$ cat src/rtl/lane_pkg.sv
// ---------------------------------------------------------------------------
// lane_pkg
// Shared constants and types for the lane window controller and its helpers.
//   LANE_W     bits per lane
//   NUM_LANES  lanes per window
//   MAX_POP    largest number of lanes the shifter may remove per cycle
//   WIN_W      total window width (must match the shifter data width)
// ---------------------------------------------------------------------------
package lane_pkg;

    localparam int LANE_W    = 5;
    localparam int NUM_LANES = 10;
    localparam int MAX_POP   = 4;
    localparam int WIN_W     = LANE_W * NUM_LANES;

    typedef logic [LANE_W-1:0] lane_t;
    typedef logic [WIN_W-1:0]  window_t;
    typedef logic [3:0]        lane_cnt_t;

    typedef enum logic [1:0] {
        EMPTY = 2'd0,
        HOLD  = 2'd1,
        ERR   = 2'd2
    } win_state_t;

endpackage

$ cat src/rtl/lane_window_ctrl_count_check.sv
// ---------------------------------------------------------------------------
// lane_count_check
// Combinational legality of requested load/pop lane counts.
// Ports:
//   i_load_count  lanes offered by a window load
//   i_pop_count   lanes requested by a pop
//   i_occ         lanes currently valid in the window
//   o_load_legal  load count is 1..NUM_LANES
//   o_pop_legal   pop count is 1..MAX_POP and does not exceed i_occ
// ---------------------------------------------------------------------------
module lane_count_check
    import lane_pkg::*;
#(
    parameter int NUM_LANES_P = NUM_LANES,
    parameter int MAX_POP_P   = MAX_POP
) (
    input  lane_cnt_t  i_load_count,
    input  logic [2:0] i_pop_count,
    input  lane_cnt_t  i_occ,
    output logic       o_load_legal,
    output logic       o_pop_legal
);

    always_comb begin
        o_load_legal = (i_load_count != 4'd0) &&
                       (i_load_count <= lane_cnt_t'(NUM_LANES_P));
        // Bounding by occupancy is what makes the 4-bit occ subtraction safe.
        o_pop_legal  = (i_pop_count != 3'd0) &&
                       ({1'b0, i_pop_count} <= lane_cnt_t'(MAX_POP_P)) &&
                       ({1'b0, i_pop_count} <= i_occ);
    end

endmodule

$ cat src/rtl/lane_window_ctrl.sv
// ---------------------------------------------------------------------------
// lane_window_ctrl
// Upstream controller for the 10-lane x 5-bit right lane-shifter. Holds a
// lane window and its occupancy, accepts whole-window loads while empty and
// serves pops of 1..MAX_POP lanes by driving the external shifter and
// registering its result. Illegal shifts are never forwarded; protocol and
// shifter faults latch err_sticky until reset.
// Ports:
//   clk, rst                 clock, synchronous active-high reset
//   load_valid/ready/data/count   window load handshake
//   pop_valid/count/ready/data    consumer pop handshake, pop_data = lanes 0..3
//   fill_sym                 pad symbol for vacated top lanes
//   sh_in/sh_shift/sh_fill   drive to shifter
//   sh_out/sh_out_valid      shifter result
//   occupancy                valid lanes in window
//   err_sticky               latched fault flag
// ---------------------------------------------------------------------------
module lane_window_ctrl
    import lane_pkg::*;
#(
    parameter int LANE_W_P    = LANE_W,
    parameter int NUM_LANES_P = NUM_LANES,
    parameter int MAX_POP_P   = MAX_POP
) (
    input  logic                            clk,
    input  logic                            rst,
    input  logic                            load_valid,
    output logic                            load_ready,
    input  logic [LANE_W_P*NUM_LANES_P-1:0] load_data,
    input  logic [3:0]                      load_count,
    input  logic                            pop_valid,
    input  logic [2:0]                      pop_count,
    output logic                            pop_ready,
    output logic [LANE_W_P*MAX_POP_P-1:0]   pop_data,
    input  logic [LANE_W_P-1:0]             fill_sym,
    output logic [LANE_W_P*NUM_LANES_P-1:0] sh_in,
    output logic [2:0]                      sh_shift,
    output logic [LANE_W_P-1:0]             sh_fill,
    input  logic [LANE_W_P*NUM_LANES_P-1:0] sh_out,
    input  logic                            sh_out_valid,
    output logic [3:0]                      occupancy,
    output logic                            err_sticky
);

    win_state_t                      r_state;
    logic [LANE_W_P*NUM_LANES_P-1:0] r_win;
    lane_cnt_t                       r_occ;
    logic                            r_err;

    logic      w_load_legal;
    logic      w_pop_legal;
    logic      w_pop_fire;
    lane_cnt_t w_occ_next;

    lane_count_check #(
        .NUM_LANES_P (NUM_LANES_P),
        .MAX_POP_P   (MAX_POP_P)
    ) u_count_check (
        .i_load_count (load_count),
        .i_pop_count  (pop_count),
        .i_occ        (r_occ),
        .o_load_legal (w_load_legal),
        .o_pop_legal  (w_pop_legal)
    );

    // Handshakes are masked while rst is high so nothing fires during reset.
    assign load_ready = !rst && (r_state == EMPTY);
    assign pop_ready  = !rst && (r_state == HOLD) && w_pop_legal;
    assign w_pop_fire = pop_valid && pop_ready;
    assign w_occ_next = r_occ - {1'b0, pop_count};

    assign sh_in      = r_win;
    assign sh_fill    = fill_sym;
    assign sh_shift   = w_pop_fire ? pop_count : 3'd0;
    assign pop_data   = r_win[LANE_W_P*MAX_POP_P-1:0];
    assign occupancy  = r_occ;
    assign err_sticky = r_err;

    always_ff @(posedge clk) begin
        if (rst) begin
            r_state <= EMPTY;
            r_win   <= '0;
            r_occ   <= '0;
            r_err   <= 1'b0;
        end else begin
            unique case (r_state)
                EMPTY: begin
                    // A pop request here simply waits; only loads act.
                    if (load_valid) begin
                        if (w_load_legal) begin
                            r_win   <= load_data;
                            r_occ   <= load_count;
                            r_state <= HOLD;
                        end else begin
                            r_err   <= 1'b1;
                            r_state <= ERR;
                        end
                    end
                end
                HOLD: begin
                    if (pop_valid) begin
                        if (w_pop_fire && sh_out_valid) begin
                            r_win   <= sh_out;
                            r_occ   <= w_occ_next;
                            r_state <= (w_occ_next == 4'd0) ? EMPTY : HOLD;
                        end else begin
                            // Illegal count or a shifter that failed to answer.
                            r_err   <= 1'b1;
                            r_state <= ERR;
                        end
                    end
                end
                ERR: begin
                    r_state <= ERR;
                end
                default: begin
                    r_err   <= 1'b1;
                    r_state <= ERR;
                end
            endcase
        end
    end

endmodule

$ cat config.mk
export PLATFORM = asap7
export DESIGN_NAME = lane_window_ctrl
export DESIGN_NICKNAME = d
export VERILOG_FILES = /design/src/rtl/lane_pkg.sv /design/src/rtl/lane_window_ctrl_count_check.sv /design/src/rtl/lane_window_ctrl.sv
export SDC_FILE = /design/constraint.sdc
export NUM_CORES = 1
export LEC_CHECK = 0
export ABC_AREA = 0
export BUFFER_PORTS_ARGS = -buffer_cell BUFx3_ASAP7_75t_R
export CAP_MARGIN = 40
export CORE_UTILIZATION = 48
export CORNER = TC
export CTS_CLUSTER_DIAMETER = 15
export DETAILED_ROUTE_END_ITERATION = 8
export PLACE_DENSITY = 0.83
export SLEW_MARGIN = 20
export SYNTH_ARGS = -nofsm -noshare
export SYNTH_HDL_FRONTEND = slang
export SYNTH_HIERARCHICAL = 1
export SYNTH_MINIMUM_KEEP_SIZE = 0
export SYNTH_SLANG_ARGS = --single-unit
export TNS_END_PERCENT = 50
$ cat constraint.sdc
# times in ps, capacitances in fF
create_clock -name clk -period 390 [get_ports clk]
set_clock_uncertainty 20 [all_clocks]
set_input_delay 58.5 -clock clk [delete_from_list [all_inputs] [get_ports clk]]
set_output_delay 58.5 -clock clk [all_outputs]
set_load 5 [all_outputs]
# Word-level counts from Yosys, hierarchy flattened
# Cells that the tools add are included.
# totals
out_inout_bits	85
ff_bits	57
wordCells	56
# classes
bitwise_logic	1
n_eq_ne	8
reduce_logical	17
mux	22
n_addsub	1
magnitude_cmp	3
# op_table
operator	count
2-to-1 mux 50 bit	4
one-hot mux 50 bit (2 select lines)	1
2-to-1 mux 4 bit	4
AND reduction 5 bit	2
logical AND 1 bit	8
2-to-1 mux 2 bit	4
!= test 2 bit (second input constant)	4
one-hot mux 4 bit (2 select lines)	1
2-to-1 mux 1 bit	5
<= comparator 3 x 4 -> 1 bit	1
<= comparator 4 bit (second input constant)	1
zero test 4 bit	1
!= test 2 x 1 -> 1 bit (second input constant)	2
one-hot mux 2 bit (2 select lines)	1
nonzero test 4 bit	1
subtractor 4 x 3 -> 4 bit	1
<= comparator 3 bit (second input constant)	1
2-to-1 mux 3 bit	1
one-hot mux 1 bit (3 select lines)	1
nonzero test 3 bit	1
equality test 2 x 1 -> 1 bit (second input constant)	1
equality test 2 bit (second input constant)	1
zero test 2 bit	1
AND reduction 2 bit	1
3 further kinds	3

# Longest topological paths before layout
# Gate-level depths: netlist (run 1).
# depth
ltp_word	9
ltp_mapped	10

# Hierarchy
# Netlist (run 1), hierarchy kept.
# modules_own_cells
module	cells_per_inst	area_per_inst_um2	n_inst
lane_window_ctrl	434	49.062	1
lane_count_check	13	1.152	1

# Worst setup path after synthesis (run 1)
# OpenSTA, ideal clock, no wires.
# synth_timing
kind	flip-flop to flip-flop
from	register r_occ[1] (netlist: occupancy[1])
to	register r_win[47] (netlist: sh_in[47])
period_less_slack_ps	395.5
stages_incl_launch_ff	11
t_arrival_ps	368.7
setup_slack_ps	-5.5
path_buffers	1
path_cell_list	DFFHQNx1 INVx1 AO21x1 OA211x2 OA211x2 INVx1 OR5x1 AO21x2 BUFx6f OR2x2 OA211x2
# synth_via
elab_chain_len	7
# synth_lines
element	line_no	source
from (decl)	lane_window_ctrl.sv:47	lane_cnt_t r_occ;
from (signal assigned)	lane_window_ctrl.sv:92	r_occ <= load_count;
from (signal assigned)	lane_window_ctrl.sv:104	r_occ <= w_occ_next;
<= comparator 3 x 4 -> 1 bit	lane_window_ctrl_count_check.sv:30	({1'b0, i_pop_count} <= i_occ);
logical AND 1 bit	lane_window_ctrl_count_check.sv:29	({1'b0, i_pop_count} <= lane_cnt_t'(MAX_POP_P)) &&
named net w_pop_legal	lane_window_ctrl.sv:51	logic w_pop_legal;
logical AND 1 bit	lane_window_ctrl.sv:68	assign pop_ready = !rst && (r_state == HOLD) && w_pop_legal;
logical AND 1 bit	lane_window_ctrl.sv:69	assign w_pop_fire = pop_valid && pop_ready;
logical AND 1 bit	lane_window_ctrl.sv:102	if (w_pop_fire && sh_out_valid) begin
!= test 2 x 1 -> 1 bit (no source line)	n/a	
AND reduction 5 bit (no source line)	n/a	
to (signal assigned)	lane_window_ctrl.sv:91	r_win <= load_data;
to (signal assigned)	lane_window_ctrl.sv:103	r_win <= sh_out;
to (decl)	lane_window_ctrl.sv:46	logic [LANE_W_P*NUM_LANES_P-1:0] r_win;
# The timed path passes the listed nets, and every way through them passes these cells.
# A chain may end at the register's enable or synchronous reset.

# Final worst setup path (run 1)
# layout_timing
from	register r_occ[1] (netlist: occupancy[1])
to	output port sh_shift[1]
# layout_via
elab_chain_len	5
# layout_lines
element	line_no	source
<= comparator 3 x 4 -> 1 bit	lane_window_ctrl_count_check.sv:30	
logical AND 1 bit	lane_window_ctrl_count_check.sv:29	
named net w_pop_legal	lane_window_ctrl.sv:51	
logical AND 1 bit	lane_window_ctrl.sv:68	
logical AND 1 bit	lane_window_ctrl.sv:69	
2-to-1 mux 3 bit	lane_window_ctrl.sv:74	assign sh_shift = w_pop_fire ? pop_count : 3'd0;
to (decl)	lane_window_ctrl.sv:37	output logic [2:0] sh_shift,
# The timed path passes the listed nets, and every way through them passes these cells.

==> results of run 1 <==
per-layer routing:
metal,vias up,track usage [%]
M1,1796,-
M4,108,4.437
M5,2,4.422
M2,2269,21.69
M6,0,0.04230
M3,330,19.40
M7,-,0
sequential cells by signal, indices dropped and copies added, names as in the netlist:
register    flops
r_state         2
sh_in          50
occupancy       4
err_sticky      1
what timing repair did:
action / CTS / global route
pin swaps: 2 / 4
hold buffers: 1 / 0
hold endpoints to repair: 3 / 0
endpoints found under the setup margin: 3 / 3
gates resized for setup: 7 / 3
setup buffers: 1 / 2
critical path, stage by stage (launching register included):
cell	delay, ps
DFFHQNx1	63
INVx2	14
AO21x1	23
OA211x2	36
OA211x2	36
AND5x2	35
AND2x4	23
BUFx6f	18
stage by stage:
stage / worst slack [ps] / TNS, ps
3_3_place_gp: 9.883 / 0
6_report: 1.836 / 0
3_5_place_dp: 5.413 / 0
4_1_cts: 0.9952 / 0
2_1_floorplan: 7.991 / 0
5_1_grt: -8.503 / -22.38
synthesized netlist by cell type, types with 2 or more instances:
cell	number
AND2x2	7
AND3x1	55
AO21x1	56
AOI21x1	3
BUFx2	52
BUFx6f	6
DFFHQNx1	57
INVx1	65
NAND2x1	5
NOR2x1	4
OA211x2	56
OAI21x1	2
OR2x2	48
OR2x4	4
OR3x1	4
OR4x1	3
XOR2x2	3
report_power, final:
group	internal, mW	switching [mW]
combinational	0.165	0.179
clock	0.0417	0.0609
sequential	0.221	0.0110
total	0.428	0.251
final cells by class:
cell class / instances / area [um^2]
multi-input cells: 263 / 26.10
repair buffers: 209 / 18.68
well taps: 74 / 2.158
inverters: 67 / 3.003
fillers: 565 / 33.59
flip-flops and latches: 57 / 16.64
clock inverters: 2 / 0.1458
clock buffers: 14 / 1.108
logic make-up after synthesis:
| family | after synthesis | synth area share (%) |
|---|---|---|
| adders and majority gates | 1 | 0.4065 |
| AOI/OAI and AO/OA | 124 | 25.75 |
| and+or+nand+nor | 134 | 23.84 |
| xor gates and xnor gates | 4 | 1.278 |
| buffers and inverters | 127 | 15.62 |
| DFF | 57 | 33.10 |
worst paths after layout:
kind	to	slack, ps	cells after the start
min reg2reg	err_sticky	33	1
max reg2reg	sh_in[1]	15	10
min	err_sticky	8	3
max	sh_shift[1]	2	7
==> out/metrics.yaml, run 1 <==
outcome: "finished clean"
die_h_um: 12.23
cts_root_buffer: "BUFx2"
max_slew_margin_pct: 65.22
clock_path_buffers: 2
routabilityCongestion: 0.5490
synth_top_area_cell: "DFFHQNx1"
vias: 4505
worstReg2RegStart: "occupancy[0]"
tritoncts: "done"
synth_ff_type: "DFFHQNx1"
cap_viol_max_count: 0
mostFrequentLayoutCells: "BUFx3, INVx1, OA211x2, AO21x1, DFFHQNx1"
tightest_slew_ps: 111.3
required_ps: 312
routed-wl-m4_um: 168
vdd_ir_drop_max_mv: 3.331
worst_setup_path_end_kind: "primary output"
postSynth.asyncResetShare_pct: 0
drc: 0
antenna_cells: 0
numCtsBuffers: 9
hold_viol_final: 0
nNetsFinal: 725
core_area_um2: 101.4
synthCells: 447
dpl_cell_area_um2: 65.71
dp_hpwl_um: 990.9
postLayoutCoreUtil_pct: 66.88
fmax_mhz: 2576
die_w_um: 12.23
synth_nets: 565
syn_area_per_cell_um2: 0.1123
ios: 202
hold_path_class: "in -> reg"
slew_viol_final: 0
rsz0062_at_grt: "true"
clkSinkCount: 57
timing.final.crit_share_pct: 99.53
arrival_ps: 310
routed-wl-m3_um: 585
h-tree-depth: 3
power_mw: 0.6786
drt_iter0_markers: 104
finalSetupViolations: 0
seq_area_frac_synth_pct: 33.10
drtAntennaViolNets: 0
syn-cell-area_um2: 50.21
cp-start-kind: "register"
start_util_pct: 49.51
p_leak_nw: 69.15
grt_pass1_wl_um: 2000
yosysTopAreaCellShare_pct: 33.10
synth.area.top_cells: "DFFHQNx1, OA211x2, AO21x1"
final_common_cell: "BUFx3"
overflow: 0
synth_seq_cells: 57
row_count: 37
min_from: "rst"
fin_area_um2: 67.83
power_density_nw_per_um2: 10000
portBuffers: 191
yosys_warnings: 33
grt_usage_pct: 10.17
fin_crit_ps: 388.2
ys_types: 34
wl_per_cell_um: 1.878
clk_latency_ps: 60
critPathKind: "reg -> out"
drt_wl_total_um: 1288
grt_pass1_vias: 4455
grt_max_degree: 56
final_layout_size_suffix_gt1_share_pct: 57.84
dpl.cell_count: 666
wl_m2_um: 453
crit_path_max_fanout: 4
syn_to_final_growth_pct: 35.07
viasPerCell: 6.567
crit_start: "occupancy[1]"
path_clk_slew_ps: 30
timing.hold.ws_ps: 8.170
stdcell_count: 686
die_area_um2: 149.5
firstDrtPassIters: 3
Power figures use the tool's default switching activity.
==> inputs of run 2 (changes only) <==
--- a/config.mk
+++ b/config.mk
@@ -5,10 +5,10 @@
 export SDC_FILE = /design/constraint.sdc
 export NUM_CORES = 1
 export LEC_CHECK = 0
-export ABC_AREA = 0
+export ABC_AREA = 1
 export BUFFER_PORTS_ARGS = -buffer_cell BUFx3_ASAP7_75t_R
 export CAP_MARGIN = 40
-export CORE_UTILIZATION = 48
+export CORE_UTILIZATION = 50
 export CORNER = TC
 export CTS_CLUSTER_DIAMETER = 15
 export DETAILED_ROUTE_END_ITERATION = 8
==> run 2 against run 1 <==
The flow now finishes with violations (negative setup slack); final area is 14% higher; setup slack worse by 9.0 ps; largest power group unchanged; critical endpoint is now sh_in[21]; count of clock-buffer cells in the layout is 2 higher; fmax is 2.3% lower; final cell count is 9.8% higher; register-to-register slack worse by 22 ps; die area is 11% higher.
==> out/metrics.yaml, run 2 <==
final-seq-area_um2: 16.64
drtAntennaViolNets: 0
p_leak_nw: 77.57
cts_root_buffer: "BUFx4"
portBuffers: 191
antenna_cells: 0
synthCells: 507
row_count: 39
syn-cell-area_um2: 59.02
grt_pass1_vias: 4792
outcome: "complete, but fails checks"
cp-start-kind: "register"
max_slew_margin_pct: 47.41
slew_viol_final: 0
dpl_worst_slack_ps: 9.675
synth_top_area_cell: "DFFHQNx1"
required_ps: 420
die_h_um: 12.86
power_frac_seq_pct: 30.0
routabilityCongestion: 0.5498
timing.hold.ws_ps: 8.622
tightest_slew_ps: 168.3
h-tree-depth: 3
wl_per_cell_um: 1.792
firstDrtPassIters: 2
clock_path_buffers: 2
drc: 0
fin_crit_ps: 397.2
crit_path_max_fanout: 54
hold_path_class: "in -> reg"
syn_area_per_cell_um2: 0.1164
final_layout_size_suffix_gt1_share_pct: 45.63
clkSinkCount: 57
switching_share_pct: 39.36
switchingPower_mw: 0.2845
hold_viol_final: 0
seq_area_frac_synth_pct: 28.16
grt_pass1_wl_um: 2132
vdd_ir_drop_max_mv: 3.962
synth_most_common_cell: "NAND2x1"
drt_iter0_markers: 51
mostFrequentLayoutCells: "BUFx3, INVx1, NAND2x1, NAND2x2, AOI21x1"
viasPerCell: 6.247
numCtsBuffers: 9
power_density_nw_per_um2: 9327
nFillCells: 635
arrival_ps: 427
synth_ff_type: "DFFHQNx1"
min_path_cells: 3
overflow: 0
fmax_mhz: 2518
cap_viol_max_count: 0
postSynth.asyncResetShare_pct: 0
p_clk_share_pct: 21.3
path_clk_slew_ps: 20
grt_max_degree: 58
synth_commonest_cells: "NAND2x1, INVx1, AOI21x1"
synth_nets: 625
violations: "negative setup slack"
die_area_um2: 165.5
synth_seq_cells: 57
p_int_mw: 0.4382
vias: 4704
synth.area.top_cells: "DFFHQNx1, NAND2x2, AOI21x1"
timing.final.crit_share_pct: 101.8
dp_hpwl_um: 1073
worst_setup_path_end_kind: "register"
critPathKind: "reg -> reg"
grt_usage_pct: 9.895
die_w_um: 12.86
fin_area_um2: 77.49
dpl_cell_area_um2: 74.55
clk_latency_ps: 60
fin_ws_ps: -7.181
drt_wl_total_um: 1349
setup_tns_ps: -34.60
tritoncts: "done"
power_mw: 0.7228
nNetsFinal: 788
r2r_cells: 12
ys_types: 28
yosysTopAreaCellShare_pct: 28.16
final_common_cell: "BUFx3"
rsz0062_at_grt: "true"
syn_to_final_growth_pct: 31.30
combPwrFrac_pct: 48.7
yosys_warnings: 33
largest_reg_flops: 50
finalSetupViolations: 16
ios: 202
start_util_pct: 51.90
core_area_um2: 113.7
multi_input_area_um2: 34.37
==> run 2: cell types whose count changed after synthesis, sizes merged, moves of 3 or more <==
cell and delta:
NAND2 +115, AOI21 +57, OA211 -56, OR2 -49, NOR2 +7, AND2 -6, AO21 -4, OR3 -4
OR4 -3
==> run 2: path summary, 6_finish.rpt <==
path	end	slack (ps)	start
max	sh_in[21]	-7	occupancy[1]
min	r_state[1]	9	sh_out_valid
max reg2reg	sh_in[21]	-7	occupancy[1]
min reg2reg	err_sticky	37	err_sticky
==> run 2: power by group through the flow <==
stage / sequential, mW / clock (mW) / combinational [mW]
after CTS: 0.217 / 0.155 / 0.349
final: 0.217 / 0.154 / 0.352
after detailed placement: 0.224 / 0 / 0.346
after floorplan: 0.223 / 0 / 0.277
after global placement: 0.224 / 0 / 0.342
after global routing: 0.218 / 0.161 / 0.366
==> run 2: layout make-up <==
type,count,area share (%)
timing repair buffer,211,24.55
tap,78,2.935
inverter,69,4.177
clock buffer,16,2.521
multi-input combinational,322,44.35
sequential,57,21.47
==> run 2: worst max-delay path, stage by stage (launching register included) <==
cell	delay, ps
DFFHQNx1	67
INVx2	20
NAND2x1	18
NAND2x1	11
NAND2x1	14
AOI21x1	11
NAND2x1	24
NOR3x1	21
AOI21x1	28
NOR2x2	28
BUFx10	47
NAND2x1	32
AOI21x1	14
==> run 2: cells by family (layout without fill, tap and decap cells) <==
group                    count (synthesis)  in the layout  share of synthesized area (%)
AND/OR/NAND/NOR                        196            196                          34.56
buffers and inverters                  128            296                          14.60
AO/OA/AOI/OAI                          122            122                          21.52
flip-flops                              57             57                          28.16
XOR/XNOR                                 3              3                         0.8152
adder cells (fa/ha/maj)                  1              1                         0.3458
==> run 2: timing repair <==
item / 4_1_cts / 5_1_grt
setup buffers: 3 / 0
setup endpoints to repair: 3 / 35
endpoints found under the hold margin: 1 / 0
pin swaps: 0 / 0
hold buffers: 1 / 0
resized for setup: 0 / 13
==> run 2: layer usage <==
layer	wire [um]	global-route usage, %
M4	123	3.021
M6	0	0
M7	0	0
M2	427	18.93
M3	682	21.20
M5	115	5.040
==> run 2: metrics by stage <==
stage | utilization (%) | std cells
2_1_floorplan | - | 507
3_3_place_gp | 65.55 | 733
3_5_place_dp | 65.55 | 733
4_1_cts | 67.56 | 753
5_1_grt | 68.14 | 753
6_report | 68.14 | 753
==> inputs of run 3 (changes only) <==
--- a/config.mk
+++ b/config.mk
@@ -8,11 +8,10 @@
 export ABC_AREA = 1
 export BUFFER_PORTS_ARGS = -buffer_cell BUFx3_ASAP7_75t_R
 export CAP_MARGIN = 40
-export CORE_UTILIZATION = 50
+export CORE_UTILIZATION = 25
 export CORNER = TC
 export CTS_CLUSTER_DIAMETER = 15
 export DETAILED_ROUTE_END_ITERATION = 8
-export PLACE_DENSITY = 0.83
 export SLEW_MARGIN = 20
 export SYNTH_ARGS = -nofsm -noshare
 export SYNTH_HDL_FRONTEND = slang
==> run 3 against run 2 <==
The run still ends with negative setup slack unresolved; flip-flop and latch count did not move; register-to-register slack got worse by 9 ps; sequential share of layout area fell by 0.20 points; final cell count rose by 5.0%; setup slack got worse by 9.2 ps; sequential power barely moved; final area rose by 0.94%; first-iteration DRC count rose by 20%; via count fell by 1.4%; wire length rose by 5.8%; non-clock buffer count rose by 4; global-route usage fell by 4.1 points; critical path type unchanged; largest cell class unchanged.
==> out/metrics.yaml, run 3 (synthesized netlist as in run 2, its figures left out) <==
outcome: "complete, but fails checks"
violations: "negative setup slack"
ios: 202
die_h_um: 17.36
h-tree-depth: 3
firstDrtPassIters: 3
combPwrFrac_pct: 49.5
start_util_pct: 25.45
vias: 4640
multi_input_area_um2: 33.90
timing.final.crit_share_pct: 104.2
slew_viol_final: 0
critPathMostFrequentCell: "AOI21x1"
worstReg2RegStart: "occupancy[3]"
cpPeakStageDelay_ps: 67
grt_pass1_vias: 4623
clock_path_buffers: 2
portBuffers: 191
die_area_um2: 301.5
p_leak_nw: 77.46
max_slew_margin_pct: 48.75
tritoncts: "done"
power_frac_seq_pct: 30.4
hold_viol_final: 0
grt_usage_pct: 5.773
numCtsBuffers: 9
routabilityCongestion: 0.5064
final-seq-area_um2: 16.64
slowest_stage: "DFFHQNx1"
cap_viol_max_count: 0
cp-start-kind: "register"
overflow: 0
hold_path_class: "in -> reg"
nFillCells: 1143
worstPathCellList: "INVx1 > INVx1 > OA21x2 > AOI21x1 > NAND2x1 > NOR3x1 > AOI21x1 > NOR2x2 > BUFx12f > NAND2x1 > AOI21x1"
p_int_mw: 0.4211
crit_path_max_fanout: 54
drc: 0
drt_iter0_markers: 61
final_layout_size_suffix_gt1_share_pct: 44.77
clkSinkCount: 57
p_clk_share_pct: 20.1
row_count: 56
core_area_um2: 231.9
worst_setup_path_end_kind: "register"
tightest_slew_ps: 164.0
cts_root_buffer: "BUFx4"
viasPerCell: 5.866
fmax_mhz: 2461
nNetsFinal: 792
wl_per_cell_um: 1.804
final_common_cell: "BUFx3"
drt_wl_total_um: 1427
grt_max_degree: 58
finalSetupViolations: 20
r2r_cells: 11
required_ps: 424
min_path_cells: 3
mostFrequentLayoutCells: "BUFx3, NAND2x1, INVx1"
grt_pass1_wl_um: 2229
vdd_ir_drop_max_mv: 2.398
min_from: "sh_out_valid"
clk_latency_ps: 61
die_w_um: 17.36
path_clk_slew_ps: 20
critPathKind: "reg -> reg"
rrSetupSlack_ps: -16
power_density_nw_per_um2: 9078
reg2reg_to: "sh_in[48]"
drtAntennaViolNets: 0
fin_crit_ps: 406.4
switchingPower_mw: 0.2890
fin_ws_ps: -16.41
power_mw: 0.7101
largest_reg_flops: 50
setup_tns_ps: -191.8
switching_share_pct: 40.69
dp_hpwl_um: 1097
antenna_cells: 0
min_to: "r_state[1]"
arrival_ps: 440
rsz0062_at_grt: "true"
syn_to_final_growth_pct: 32.53
run 3: cell count changes in the layout (fill, tap and decap cells not counted), sizes merged:
| cell | change |
|---|---|
| BUF | +1 |
| INV | +3 |
run 3: per-layer routing:
layer	track usage (%)	wire, um	vias to the layer above
M7	0	0	-
M6	0.04149	0	0
M5	2.940	116	2
M4	2.711	125	136
M3	11.06	644	263
M2	11.69	540	2326
M1	-	-	1913
run 3: worst max-delay path, delay by kind of cell, from the launching register on:
family                 cells  cell delay, ps
AOI/OAI and AO/OA          4              77
and+or+nand+nor            4             114
DFF                        1              67
buffers and inverters      3              69
run 3: how the worst max path moves through the flow:
stage	end	slack (ps)	startpoint
finish	sh_in[48]	-16	occupancy[3]
detailed placement	sh_in[22]	7	pop_count[1]
global route	sh_in[21]	0.09	occupancy[3]
floorplan	sh_in[2]	8	occupancy[2]
CTS	sh_shift[2]	2	r_state[0]
global placement	sh_in[21]	13	pop_count[1]
run 3: final cells by class:
| class | count | share of cell area, % |
|---|---|---|
| multi-input combinational | 322 | 43.34 |
| timing repair buffer | 215 | 24.81 |
| sequential | 57 | 21.27 |
| tap | 112 | 4.175 |
| inverter | 69 | 4.157 |
| clock buffer | 13 | 1.938 |
| clock inverter | 3 | 0.3169 |
run 3: what timing repair did:
| item | in CTS | in global routing |
|---|---|---|
| endpoints found under the hold margin | 1 | 0 |
| setup endpoints to repair | 4 | 37 |
| setup buffers | 1 | 4 |
| hold buffers | 1 | 0 |
| gates resized for setup | 5 | 7 |
| gates cloned | 0 | 0 |
run 3: through the flow:
stage | util (%) | hold WS, ps | cells | cell area (um^2) | worst slack, ps
after floorplan | - | 31.93 | 507 | 59.03 | 8.012
after global placement | 32.60 | 33.89 | 769 | 75.60 | 13.14
after detailed placement | 32.60 | 34.24 | 769 | 75.60 | 7.285
after CTS | 33.47 | 0.5029 | 787 | 77.61 | 2.101
after global routing | 33.73 | 0.7259 | 791 | 78.22 | 0.09007
final | 33.73 | 4.267 | 791 | 78.22 | -16.41
run 3: power by group through the flow:
stage	combinational [mW]	sequential (mW)	clock, mW
2_1_floorplan	0.277	0.223	0
3_3_place_gp	0.349	0.224	0
3_5_place_dp	0.349	0.224	0
4_1_cts	0.352	0.216	0.147
5_1_grt	0.368	0.217	0.153
6_report	0.352	0.216	0.143
